--- config.mk ---
export PLATFORM = asap7
export DESIGN_NAME = capture_seq_ctrl
export DESIGN_NICKNAME = d
export VERILOG_FILES = /design/src/rtl/capture_seq_ctrl.sv
export SDC_FILE = /design/constraint.sdc
export NUM_CORES = 1
export LEC_CHECK = 0
export BUFFER_PORTS_ARGS = -buffer_cell BUFx2_ASAP7_75t_R
export CAP_MARGIN = 20
export CORE_UTILIZATION = 45
export CORNER = BC
export CTS_CLUSTER_DIAMETER = 25
export DETAILED_ROUTE_END_ITERATION = 8
export PLACE_DENSITY_LB_ADDON = 0.2
export SETUP_SLACK_MARGIN = 20.0
export SKIP_CTS_REPAIR_TIMING = 1
export SYNTH_ARGS = -nofsm -noshare
export SYNTH_HDL_FRONTEND = slang
export SYNTH_SLANG_ARGS = --single-unit
--- constraint.sdc ---
# times in ps, capacitances in fF
create_clock -name clock -period 240 [get_ports clock]
set_input_delay 24 -clock clock [delete_from_list [all_inputs] [get_ports clock]]
set_output_delay 24 -clock clock [all_outputs]
set_load 2 [all_outputs]
--- src/rtl/capture_seq_ctrl.sv ---
// Capture sequencer between the FIR output and the capture BRAM: start-edge detect,
// write enable/address generation, done/full status and abort. Optional: CAPTURE_DECIM_EN.
module capture_seq_ctrl #(
  parameter int NB_ADDR  = 11,
  parameter int DEPTH    = 2048,
  parameter int NB_DECIM = 4
) (
  input  logic                clock,
  input  logic                i_reset,
  input  logic                i_start,
  input  logic                i_abort,
  input  logic                i_sample_valid,
  input  logic [NB_DECIM-1:0] i_decim,
  output logic                o_write_enable,
  output logic [NB_ADDR-1:0]  o_write_addr,
  output logic                o_busy,
  output logic                o_full,
  output logic                o_done_pulse,
  output logic [NB_ADDR:0]    o_sample_count
);

  typedef enum logic [1:0] {
    ST_IDLE    = 2'b00,
    ST_CAPTURE = 2'b01,
    ST_DONE    = 2'b10
  } state_t;

  localparam logic [NB_ADDR-1:0] LAST_ADDR  = NB_ADDR'(DEPTH - 1);
  localparam logic [NB_ADDR:0]   FULL_COUNT = (NB_ADDR + 1)'(DEPTH);

  state_t               state_q;
  logic                 start_q;
  logic [NB_ADDR-1:0]   addr_q;
  logic [NB_ADDR:0]     count_q;
  logic                 done_pulse_q;

  logic                 start_edge;
  logic                 capture_start;
  logic                 decim_tick;
  logic                 write_en;
  logic                 last_write;
  logic [NB_ADDR-1:0]   addr_d;
  logic [NB_ADDR:0]     count_d;

  assign start_edge    = i_start & ~start_q;
  // Abort wins over a start edge only when leaving DONE; IDLE always honours the edge.
  assign capture_start = start_edge &
                         ((state_q == ST_IDLE) | ((state_q == ST_DONE) & ~i_abort));

  // Combinational from registered state so the BRAM write lands with the valid sample.
  assign write_en   = (state_q == ST_CAPTURE) & i_sample_valid & decim_tick
                      & ~i_abort & ~i_reset;
  assign last_write = write_en & (addr_q == LAST_ADDR);
  assign addr_d     = (addr_q == LAST_ADDR) ? '0 : addr_q + NB_ADDR'(1);
  assign count_d    = (count_q == FULL_COUNT) ? count_q : count_q + (NB_ADDR + 1)'(1);

`ifdef CAPTURE_DECIM_EN
  logic [NB_DECIM-1:0] decim_q;
  logic [NB_DECIM-1:0] decim_cnt_q;
  logic                decim_wrap;

  assign decim_tick = (decim_cnt_q == '0);
  assign decim_wrap = (decim_q <= NB_DECIM'(1)) || (decim_cnt_q == decim_q - NB_DECIM'(1));

  always_ff @(posedge clock) begin
    if (i_reset) begin
      decim_q     <= '0;
      decim_cnt_q <= '0;
    end else if (capture_start) begin
      decim_q     <= i_decim;
      decim_cnt_q <= '0;
    end else if ((state_q == ST_CAPTURE) && i_sample_valid && !i_abort) begin
      decim_cnt_q <= decim_wrap ? '0 : decim_cnt_q + NB_DECIM'(1);
    end
  end
`else
  logic unused_decim;

  assign decim_tick   = 1'b1;
  assign unused_decim = ^i_decim;
`endif

  // NOTE: reset is synchronous and all state uses non-blocking assignments, so every
  // register sees the same pre-edge values regardless of statement order.
  always_ff @(posedge clock) begin
    if (i_reset) begin
      state_q      <= ST_IDLE;
      start_q      <= 1'b1;
      addr_q       <= '0;
      count_q      <= '0;
      done_pulse_q <= 1'b0;
    end else begin
      start_q      <= i_start;
      done_pulse_q <= 1'b0;
      case (state_q)
        ST_IDLE: begin
          if (capture_start) begin
            state_q <= ST_CAPTURE;
            addr_q  <= '0;
            count_q <= '0;
          end
        end
        ST_CAPTURE: begin
          if (i_abort) begin
            state_q <= ST_IDLE;
          end else if (write_en) begin
            addr_q  <= addr_d;
            count_q <= count_d;
            if (last_write) begin
              state_q      <= ST_DONE;
              done_pulse_q <= 1'b1;
            end
          end
        end
        ST_DONE: begin
          if (i_abort) begin
            state_q <= ST_IDLE;
          end else if (capture_start) begin
            state_q <= ST_CAPTURE;
            addr_q  <= '0;
            count_q <= '0;
          end
        end
        default: state_q <= ST_IDLE;
      endcase
    end
  end

  assign o_write_enable = write_en;
  assign o_write_addr   = addr_q;
  assign o_busy         = (state_q == ST_CAPTURE);
  assign o_full         = (state_q == ST_DONE);
  assign o_done_pulse   = done_pulse_q;
  assign o_sample_count = count_q;

endmodule

After elaboration in Yosys (flattened, before gate mapping)

Cells that the tools add are included.

$add $sub $neg: 2
Eq/ne operators: 10
Muxes and demuxes: 19
Bitwise operators: 13
Reduce and logical (&&, ||, !) cells: 6

Operator list:

| operator              | number |
|---|---|
| $mux 12               | 5 |
| $mux 11               | 5 |
| $pmux 12 s3           | 1 |
| $pmux 11 s3           | 1 |
| $add 12x1->12 const B | 1 |
| $eq 12x12->1 const B  | 1 |
| $add 11x1->11 const B | 1 |
| $eq 11x11->1 const B  | 1 |
| $mux 2                | 5 |
| $and 1x1->1           | 7 |
| $ne 2x2->1 const B    | 3 |
| $ne 3x2->1 const B    | 2 |
| $pmux 2 s3            | 1 |
| $not 1->1             | 5 |
| $reduce_and 5->1      | 1 |
| $reduce_and 4->1      | 1 |
| $reduce_or 4->1       | 1 |
| $reduce_bool 3->1     | 1 |
| $eq 2x1->1 const B    | 1 |
| $eq 2x2->1 const B    | 1 |
| $logic_not 2->1       | 1 |
| $ne 2x1->1 const B    | 1 |
| $reduce_and 2->1      | 1 |
| $mux 1                | 1 |
| $or 1x1->1            | 1 |

Register bits: 27
Bits of input ports: 9
Output and inout port bits: 27
Logic and storage cells: 55

Depth between registers and ports, before layout

Gate-level depths: netlist (run 1).

Word-level depth: 9
Mapped depth: 7

Worst setup path before layout (run 1)

Ideal clock, no wire load.

Kind: flip-flop to flip-flop
Start: reg count_q[0] (netlist: o_sample_count[0])
End: reg count_q[9] (netlist: o_sample_count[9])
Setup time: 15.0 ps
Arrival: 186.2 ps
Data required time: 225.0 ps
Slack: 38.8 ps
Cell stages (with the launch flop): 6
Period minus slack after synthesis: 201.2 ps
Path through: DFFHQNx1 OR4x2 OR5x1 AOI211x1 XNOR2x2 AND2x2

Word-level cells in the longest chain between the ends: 5
Elaborated cells on any way between the ends: 8

RTL lines:

| item                     | line | source |
|---|---|---|
| start: declaration       | 34   | `logic [NB_ADDR:0] count_q;` |
| start signal: assignment | 108  | `count_q <= count_d;` |
| $add 12x1->12            | 55   | `assign count_d = (count_q == FULL_COUNT) ? count_q : count_q + (NB_ADDR + 1)'(1);` |
| $mux 12                  | 55   |  |
| $mux 12                  | 106  | `end else if (write_en) begin` |
| $mux 12                  | 104  | `if (i_abort) begin` |
| $pmux 12 s3              | 95   | `case (state_q)` |

Parallel ways exist; a longest one is shown, timed or not. The select of a mux whose other input is x is not followed.
A chain may end at the register's enable or synchronous reset.

Worst setup path in the final report (run 1)

Start: reg state_q[1]
End: out o_write_enable

Word-level cells in the longest chain between the ends: 4

RTL lines:

| item                     | line | source |
|---|---|---|
| start: declaration       | 31   | `state_t state_q;` |
| start signal: assignment | 87   | `state_q <= ST_IDLE;` |
| start signal: assignment | 98   | `state_q <= ST_CAPTURE;` |
| start signal: assignment | 105  | `state_q <= ST_IDLE;` |
| $eq 2x1->1               | 51   | `assign write_en = (state_q == ST_CAPTURE) & i_sample_valid & decim_tick` |
| $and 1x1->1              | 51   |  |
| $and 1x1->1 (2 in a row) | 52   | `& ~i_abort & ~i_reset;` |
| end: declaration         | 14   | `output logic o_write_enable,` |

No other way between the ends.

==> results_dict.tcl, run 1 <==
set metrics [dict create \
    status "finished clean" \
    syn-num-nets 170 \
    crit_family "buffers and inverters" \
    die_w_um 8.70 \
    finalSetupViolCount 0 \
    grt_pass1_vias 1418 \
    fmax_ghz 4.73 \
    rows 24 \
    cp_slowest_cell "DFFHQNx1" \
    cts_made_buffers 3 \
    relSlewSlack 0.761 \
    die_y_um 8.70 \
    cts_buffer_depth 2 \
    finalMaxSlewViolations 0 \
    path_buf_inv 4 \
    clock-root-buffer "BUFx2" \
    vias_per_cell 6.02 \
    initial_utilization 0.470 \
    hold_ws_ps 6.49 \
    syn_inst 161 \
    seq_area_frac_synth 0.389 \
    pin_count 36 \
    cts_tree "done" \
    layout-drive-gt1-share 0.392 \
    hold_violations 0 \
    syn_avg_cell_area_um2 0.126 \
    grt_pass1_wl_um 607 \
    drc 0 \
    io_buffers 31 \
    cap_viol_max_count 0 \
    synth_cell_types 30 \
    worst_slew_pin_slew_ps 76.6 \
    fin_crit_sh 0.880 \
    clock_sinks 27 \
    vias 1487 \
    syn_area_um2 20.2 \
    p_leak_uw 0.0156 \
    routed_wl_um 363 \
    grt_max_degree 15 \
    synth.top_cell.area_share 0.389 \
    fp.coreArea_um2 43.0 \
    drtAntennaViolNets 0 \
    hp-class "in -> reg" \
    path_max_fanout 9 \
    arrival_ps 187 \
    cts.htree.levels 1 \
    dr.pass1.iters 2 \
    dp_hpwl_um 288 \
    area_growth_pct 20.1 \
    wire_per_inst_um 1.47 \
    ys_seq_elements 27 \
    setup_tns_ps 0 \
    synthTopCellsByArea "DFFHQNx1 39%, OAI21x1 6.3%, INVx1 6.3%" \
    place_congestion 0.498 \
    cp_cell_sequence "INVx1, OR5x1, BUFx3, INVx2, BUFx2" \
    clock_skew_ps 3.80 \
    die_area_um2 75.7 \
    clk_pin_slew_ps 33 \
    clock_latency_ps 37 \
    fin_crit_ps 211 \
    yosysWarningCount 1 \
    drt_iter0_drc 23 \
    yosys.area.top_type "DFFHQNx1" \
    crit_required_ps 216 \
    final_net_count 209 \
    path_class "reg -> out" \
    grt_util_all_layers 0.0605 \
    peakVddDrop_mv 2.43 \
    endpoint_kind "output pin" \
    cpPeakStageDelay_ps 49 \
    power_density_nw_per_um2 10800 \
    n_antenna_cell 0 \
    overflow 0 \
    rsz0062_at_grt "false" \
    cp-start-kind "flop" \
]
==> per-layer routing <==
metal  wire length [um]  vias to the layer above  track usage
M1                    -                      614            -
M2                  155                      789        0.132
M3                  171                       64        0.119
M4                   19                       20       0.0162
M5                   17                        0       0.0266
M6                    0                        0            0
M7                    0                        -            0
==> cell usage in the layout (no fill, tap or decap) <==
cell type  count
BUFx2         37
INVx1         29
DFFHQNx1      27
AND3x1        11
OAI21x1       11
AND2x2        10
AO21x1         9
BUFx3          8
NOR2x1         7
OR3x1          7
XNOR2x2        6
OR5x1          5
OA21x2         5
OR4x1          4
OR2x2          3
AND4x1         3
OA211x2        3
AOI21x1        2
INVx2          1
OR4x2          1
AO211x2        1
AO32x1         1
AND3x2         1
AO21x2         1
XNOR2x1        1
NAND2x1        1
AND4x2         1
AOI211x1       1
NAND3x1        1
NOR3x1         1
==> logic make-up after synthesis <==
logic type	share of synthesized area
simple gates	0.265
buf+inv	0.102
compound gates	0.187
flops	0.389
xor+xnor	0.0562
==> synth_stat cells (all sizes together) <==
master / n
INV: 30
DFFHQN: 27
AND3: 12
OAI21: 11
AND2: 10
AO21: 10
BUF: 7
NOR2: 7
OR3: 7
XNOR2: 7
OA21: 5
OR4: 5
OR5: 5
AND4: 4
OA211: 3
OR2: 3
AOI21: 2
AO211: 1
AO32: 1
AOI211: 1
NAND2: 1
NAND3: 1
NOR3: 1
==> worst reg2reg max path: stages (launching register included) <==
cell	delay [ps]
DFFHQNx1	54
OR4x2	44
OR5x1	39
AOI211x1	25
XNOR2x2	28
AND2x2	14
==> final cells by class <==
type	instances	area, um^2
timing repair buffer	41	3.11
sequential	27	7.87
inverter	30	1.33
tap	48	1.40
fill	247	18.7
multi-input combinational	97	10.3
clock buffer	4	0.292
==> stage by stage <==
stage                     instance area, um^2  total power (uW)  std cells   util  setup slack, ps
final                                    24.3               262        247  0.564             28.8
after global placement                   23.7               195        239  0.550             31.0
after detailed placement                 23.7               195        239  0.550             28.3
after floorplan                          20.2               192        161      -             38.8
after CTS                                24.0               263        243  0.557             24.1
after global routing                     24.3               269        247  0.564             22.2
==> state kept, by name, indices dropped and copies added (netlist names) <==
register / count
o_done_pulse: 1
o_sample_count: 12
start_q: 1
o_write_addr: 11
state_q: 2
==> worst paths after layout <==
| kind | cells after the start | start | endpoint | slack [ps] |
|---|---|---|---|---|
| max | 5 | state_q[1]$_SDFFE_PP0P_ | o_write_enable | 29 |
| min | 3 | i_abort | state_q[0]$_SDFFE_PP0P_ | 6 |
| max reg2reg | 5 | o_sample_count[1]$_SDFFE_PP0P_ | o_sample_count[9]$_SDFFE_PP0P_ | 30 |
| min reg2reg | 1 | o_write_addr[8]$_SDFFE_PP0P_ | o_write_addr[8]$_SDFFE_PP0P_ | 47 |
==> where the power goes <==
part | switching [uW] | total [uW] | internal, uW
registers | 0.967 | 171 | 170
clock network | 50.1 | 72.6 | 22.5
logic | 10.9 | 18.6 | 7.69
Note: power is estimated with default switching activity, not from simulation.
==> run 2: changes to the inputs <==
- ABC_AREA: default -> 1
==> results_dict.tcl, run 2 <==
set metrics [dict create \
    fmax_ghz 4.81 \
    min_path_cells 4 \
    fin_crit_ps 208 \
    worst_slew_pin_slew_ps 65.7 \
    path_buf_inv 0 \
    drt_iter0_drc 16 \
    die_area_um2 86.9 \
    yosysWarningCount 1 \
    layoutNonFillerInstCount 284 \
    relSlewSlack 0.795 \
    cp_slowest_cell "DFFHQNx1" \
    placed_area_um2 27.5 \
    hp-class "in -> reg" \
    final_area_um2 28.1 \
    synth_common_cells "34 x NAND2x1, 27 x DFFHQNx1, 27 x INVx1" \
    die_y_um 9.32 \
    synthTopCellsByArea "DFFHQNx1 33%, NAND2x1 12%, NOR2x1 8.3%" \
    fin_crit_sh 0.867 \
    grt_util_all_layers 0.0536 \
    cts.htree.levels 1 \
    grt_pass1_wl_um 617 \
    peakVddDrop_mv 2.66 \
    drc 0 \
    rsz0062_at_grt "false" \
    min_from "i_abort" \
    endpoint_kind "flop" \
    finalSetupViolCount 0 \
    yosys.area.top_type "DFFHQNx1" \
    hold_violations 0 \
    cts_tree "done" \
    area_growth_pct 16.2 \
    routed_wl_um 367 \
    final_net_count 242 \
    drtAntennaViolNets 0 \
    overflow 0 \
    syn_avg_cell_area_um2 0.123 \
    path_common_cell "NOR2x2" \
    largest_register_ffs 12 \
    cp-start-kind "flop" \
    hold_ws_ps 9.04 \
    p_leak_uw 0.0168 \
    synth.top_cell.area_share 0.326 \
    syn-num-nets 206 \
    cap_viol_max_count 0 \
    yosysMostFrequentCell "NAND2x1" \
    crit_family "simple AND/OR/NAND/NOR gates" \
    ff2ff_setup_slack_ps 32 \
    ys_seq_elements 27 \
    die_w_um 9.32 \
    rows 26 \
    hold_end "state_q[0]$_SDFFE_PP0P_" \
    arrival_ps 240 \
    setup_tns_ps 0 \
    vias_per_cell 5.61 \
    timing.rr.end "o_sample_count[2]$_SDFFE_PP0P_" \
    dp_hpwl_um 303 \
    r2r_cells 6 \
    fp.coreArea_um2 51.2 \
    cpPeakStageDelay_ps 66 \
    rr_startpoint "state_q[1]$_SDFFE_PP0P_" \
    grt_pass1_vias 1501 \
    wire_per_inst_um 1.29 \
    synthFlopType "DFFHQNx1" \
    crit_required_ps 272 \
    layout_common_cells "36 x BUFx2, 34 x NAND2x1, 27 x INVx1, 27 x DFFHQNx1, 23 x NOR2x1" \
    dr.pass1.iters 4 \
    vias 1594 \
    synth_cell_types 27 \
    path_max_fanout 17 \
    utilization 0.548 \
    power_density_nw_per_um2 10800 \
    place_congestion 0.500 \
    path_class "reg -> reg" \
    post-place-cells 278 \
    seq_area_frac_synth 0.326 \
    clock_latency_ps 38 \
    clock-root-buffer "BUFx2" \
    cts_buffer_depth 2 \
    syn_area_um2 24.1 \
    clock_skew_ps 3.80 \
    status "finished clean" \
    syn_inst 197 \
    synth-async-reset-ratio 0 \
    finalMaxSlewViolations 0 \
    clock_sinks 27 \
    cts_made_buffers 3 \
    initial_utilization 0.472 \
    io_buffers 31 \
    n_antenna_cell 0 \
    pin_count 36 \
    cp_cell_sequence "NAND3x1, NOR2x2, NOR2x2, NOR2x2, AO21x1, NOR2x2" \
    clk_pin_slew_ps 35 \
    final_common_cell "BUFx2" \
    layout-drive-gt1-share 0.310 \
    grt_max_degree 18 \
]
[run 2: routing by layer]
layer | share of wire | up-vias | global-route usage | wire length [um]
M1 | - | 682 | - | -
M2 | 0.44 | 828 | 0.128 | 163
M3 | 0.45 | 63 | 0.0981 | 165
M4 | 0.074 | 21 | 0.0188 | 27
M5 | 0.030 | 0 | 0.0181 | 11
M6 | 0 | 0 | 0 | 0
M7 | 0 | - | 0 | 0
[run 2: how the worst max path moves through the flow]
stage | from | endpoint | slack, ps | depth (start not counted)
floorplan | state_q[0]$_SDFFE_PP0P_ | o_sample_count[0]$_SDFFE_PP0P_ | 50 | 8
global placement | state_q[1]$_SDFFE_PP0P_ | o_sample_count[7]$_SDFFE_PP0P_ | 32 | 6
detailed placement | state_q[1]$_SDFFE_PP0P_ | o_sample_count[4]$_SDFFE_PP0P_ | 32 | 6
CTS | state_q[1]$_SDFFE_PP0P_ | o_sample_count[7]$_SDFFE_PP0P_ | 34 | 6
finish | state_q[1]$_SDFFE_PP0P_ | o_sample_count[2]$_SDFFE_PP0P_ | 32 | 6
global route | state_q[1]$_SDFFE_PP0P_ | o_sample_count[2]$_SDFFE_PP0P_ | 26 | 6
[run 2: area by class of cell]
type,count,area (um^2)
tap,52,1.52
inverter,32,1.53
timing repair buffer,35,2.58
clock buffer,4,0.452
multi-input combinational,134,14.1
fill,316,23.1
sequential,27,7.87
[run 2: cells by family after synthesis]
family	synth area share
compound gates	0.168
simple gates	0.417
flops	0.326
buf+inv	0.0894
[run 2: power by group]
part | internal [uW] | switching [uW]
logic | 11.8 | 22.1
clock network | 45.6 | 52.5
registers | 170 | 1.86
[run 2: through the flow]
step / setup WS, ps / total power (uW)
6_report: 32.0 / 304
5_1_grt: 26.1 / 312
4_1_cts: 33.9 / 306
3_5_place_dp: 32.2 / 212
3_3_place_gp: 32.1 / 212
2_1_floorplan: 50.4 / 208
[run 2: worst reg2reg max path: stages, from the launching register on]
cell	delay, ps
DFFHQNx1	66
NAND3x1	29
NOR2x2	18
NOR2x2	17
NOR2x2	31
AO21x1	34
NOR2x2	8
==> run 3: changes to the inputs <==
- CORE_MARGIN: default -> 0.75
==> results_dict.tcl, run 3 (same netlist as run 2, synthesis figures left out) <==
set metrics [dict create \
    status "finished clean" \
    cp_slowest_cell "DFFHQNx1" \
    finalMaxSlewViolations 0 \
    crit_family "simple AND/OR/NAND/NOR gates" \
    cap_viol_max_count 0 \
    clock_sinks 27 \
    p_leak_uw 0.0168 \
    n_antenna_cell 0 \
    cts_made_buffers 3 \
    wire_per_inst_um 1.31 \
    die_w_um 8.82 \
    io_buffers 31 \
    arrival_ps 240 \
    rows 26 \
    peakVddDrop_mv 3.68 \
    worst_slew_pin_slew_ps 66.4 \
    layout_common_cells "36 x BUFx2, 34 x NAND2x1, 27 x INVx1, 27 x DFFHQNx1, 23 x NOR2x1" \
    dp_hpwl_um 302 \
    fin_ws_ps 31.9 \
    final_common_cell "BUFx2" \
    path_buf_inv 0 \
    utilization 0.548 \
    area_growth_pct 16.2 \
    drt_iter0_drc 20 \
    cp_cell_sequence "NAND3x1, NOR2x2, NOR2x2, NOR2x2, AO21x1, NOR2x2" \
    cpPeakStageDelay_ps 66 \
    final_net_count 242 \
    ff2ff_setup_slack_ps 32 \
    cts.htree.levels 1 \
    overflow 0 \
    routed_wl_um 372 \
    pin_count 36 \
    clock_latency_ps 38 \
    vias 1605 \
    dr.pass1.iters 2 \
    crit_required_ps 272 \
    clock-root-buffer "BUFx2" \
    vias_per_cell 5.65 \
    cts_buffer_depth 2 \
    fmax_ghz 4.80 \
    rsz0062_at_grt "false" \
    clock_skew_ps 3.50 \
    fin_crit_ps 208 \
    relSlewSlack 0.792 \
    layout-drive-gt1-share 0.310 \
    die_area_um2 77.9 \
    power_uw 306 \
    die_y_um 8.82 \
    clk_pin_slew_ps 34 \
    power_density_nw_per_um2 10900 \
    finalSetupViolCount 0 \
    place_congestion 0.512 \
    grt_max_degree 18 \
    fin_crit_sh 0.867 \
    cts_tree "done" \
    drc 0 \
    setup_tns_ps 0 \
    initial_utilization 0.472 \
    cp-start-kind "flop" \
    grt_pass1_vias 1507 \
    grt_pass1_wl_um 642 \
    post-place-ws_ps 31.7 \
    path_class "reg -> reg" \
    grt_util_all_layers 0.0642 \
    largest_register_ffs 12 \
    hp-class "in -> reg" \
    path_common_cell "NOR2x2" \
    hold_ws_ps 9.58 \
    path_max_fanout 17 \
    hold_violations 0 \
    drtAntennaViolNets 0 \
    fp.coreArea_um2 51.2 \
    endpoint_kind "flop" \
]
-- run 3: cell type report --
cell class              count  area [um^2]
clock buffers               4        0.452
multi-input cells         134         14.1
well taps                  52         1.52
inverters                  32         1.53
fillers                   303         23.1
repair buffers             35         2.58
flip-flops and latches     27         7.87
-- run 3: per-stage QoR --
stage / area (um^2) / std cells
after global routing: 28.1 / 284
after floorplan: 24.1 / 197
after global placement: 27.5 / 278
final: 28.1 / 284
after detailed placement: 27.5 / 278
after CTS: 27.9 / 282
-- run 3: report_power, final --
part | switching [uW] | leakage (uW) | internal [uW]
clock network | 53.5 | 0.000359 | 45.7
registers | 1.88 | 0.00443 | 170
logic | 22.1 | 0.0120 | 11.8
total | 77.5 | 0.0168 | 228
-- run 3: final timing paths --
| check | startpoint | to | cells after the start |
|---|---|---|---|
| max | state_q[1]$_SDFFE_PP0P_ | o_sample_count[2]$_SDFFE_PP0P_ | 6 |
| min | i_reset | o_sample_count[8]$_SDFFE_PP0P_ | 3 |
| max reg2reg | state_q[1]$_SDFFE_PP0P_ | o_sample_count[2]$_SDFFE_PP0P_ | 6 |
| min reg2reg | o_write_addr[7]$_SDFFE_PP0P_ | o_write_addr[7]$_SDFFE_PP0P_ | 1 |
-- run 3: metal layers --
layer | global-route usage | wire length (um) | share of wire
M7 | 0 | 0 | 0
M6 | 0 | 0 | 0
M5 | 0.0252 | 17 | 0.046
M4 | 0.0186 | 24 | 0.065
M3 | 0.112 | 160 | 0.43
M2 | 0.158 | 169 | 0.45
-- run 3: worst register-to-register path: cells and delay by family, from the launching register on --
family	cells	stage delay, ps
AOI/OAI and AO/OA	1	33
DFF	1	66
and+or+nand+nor	5	103
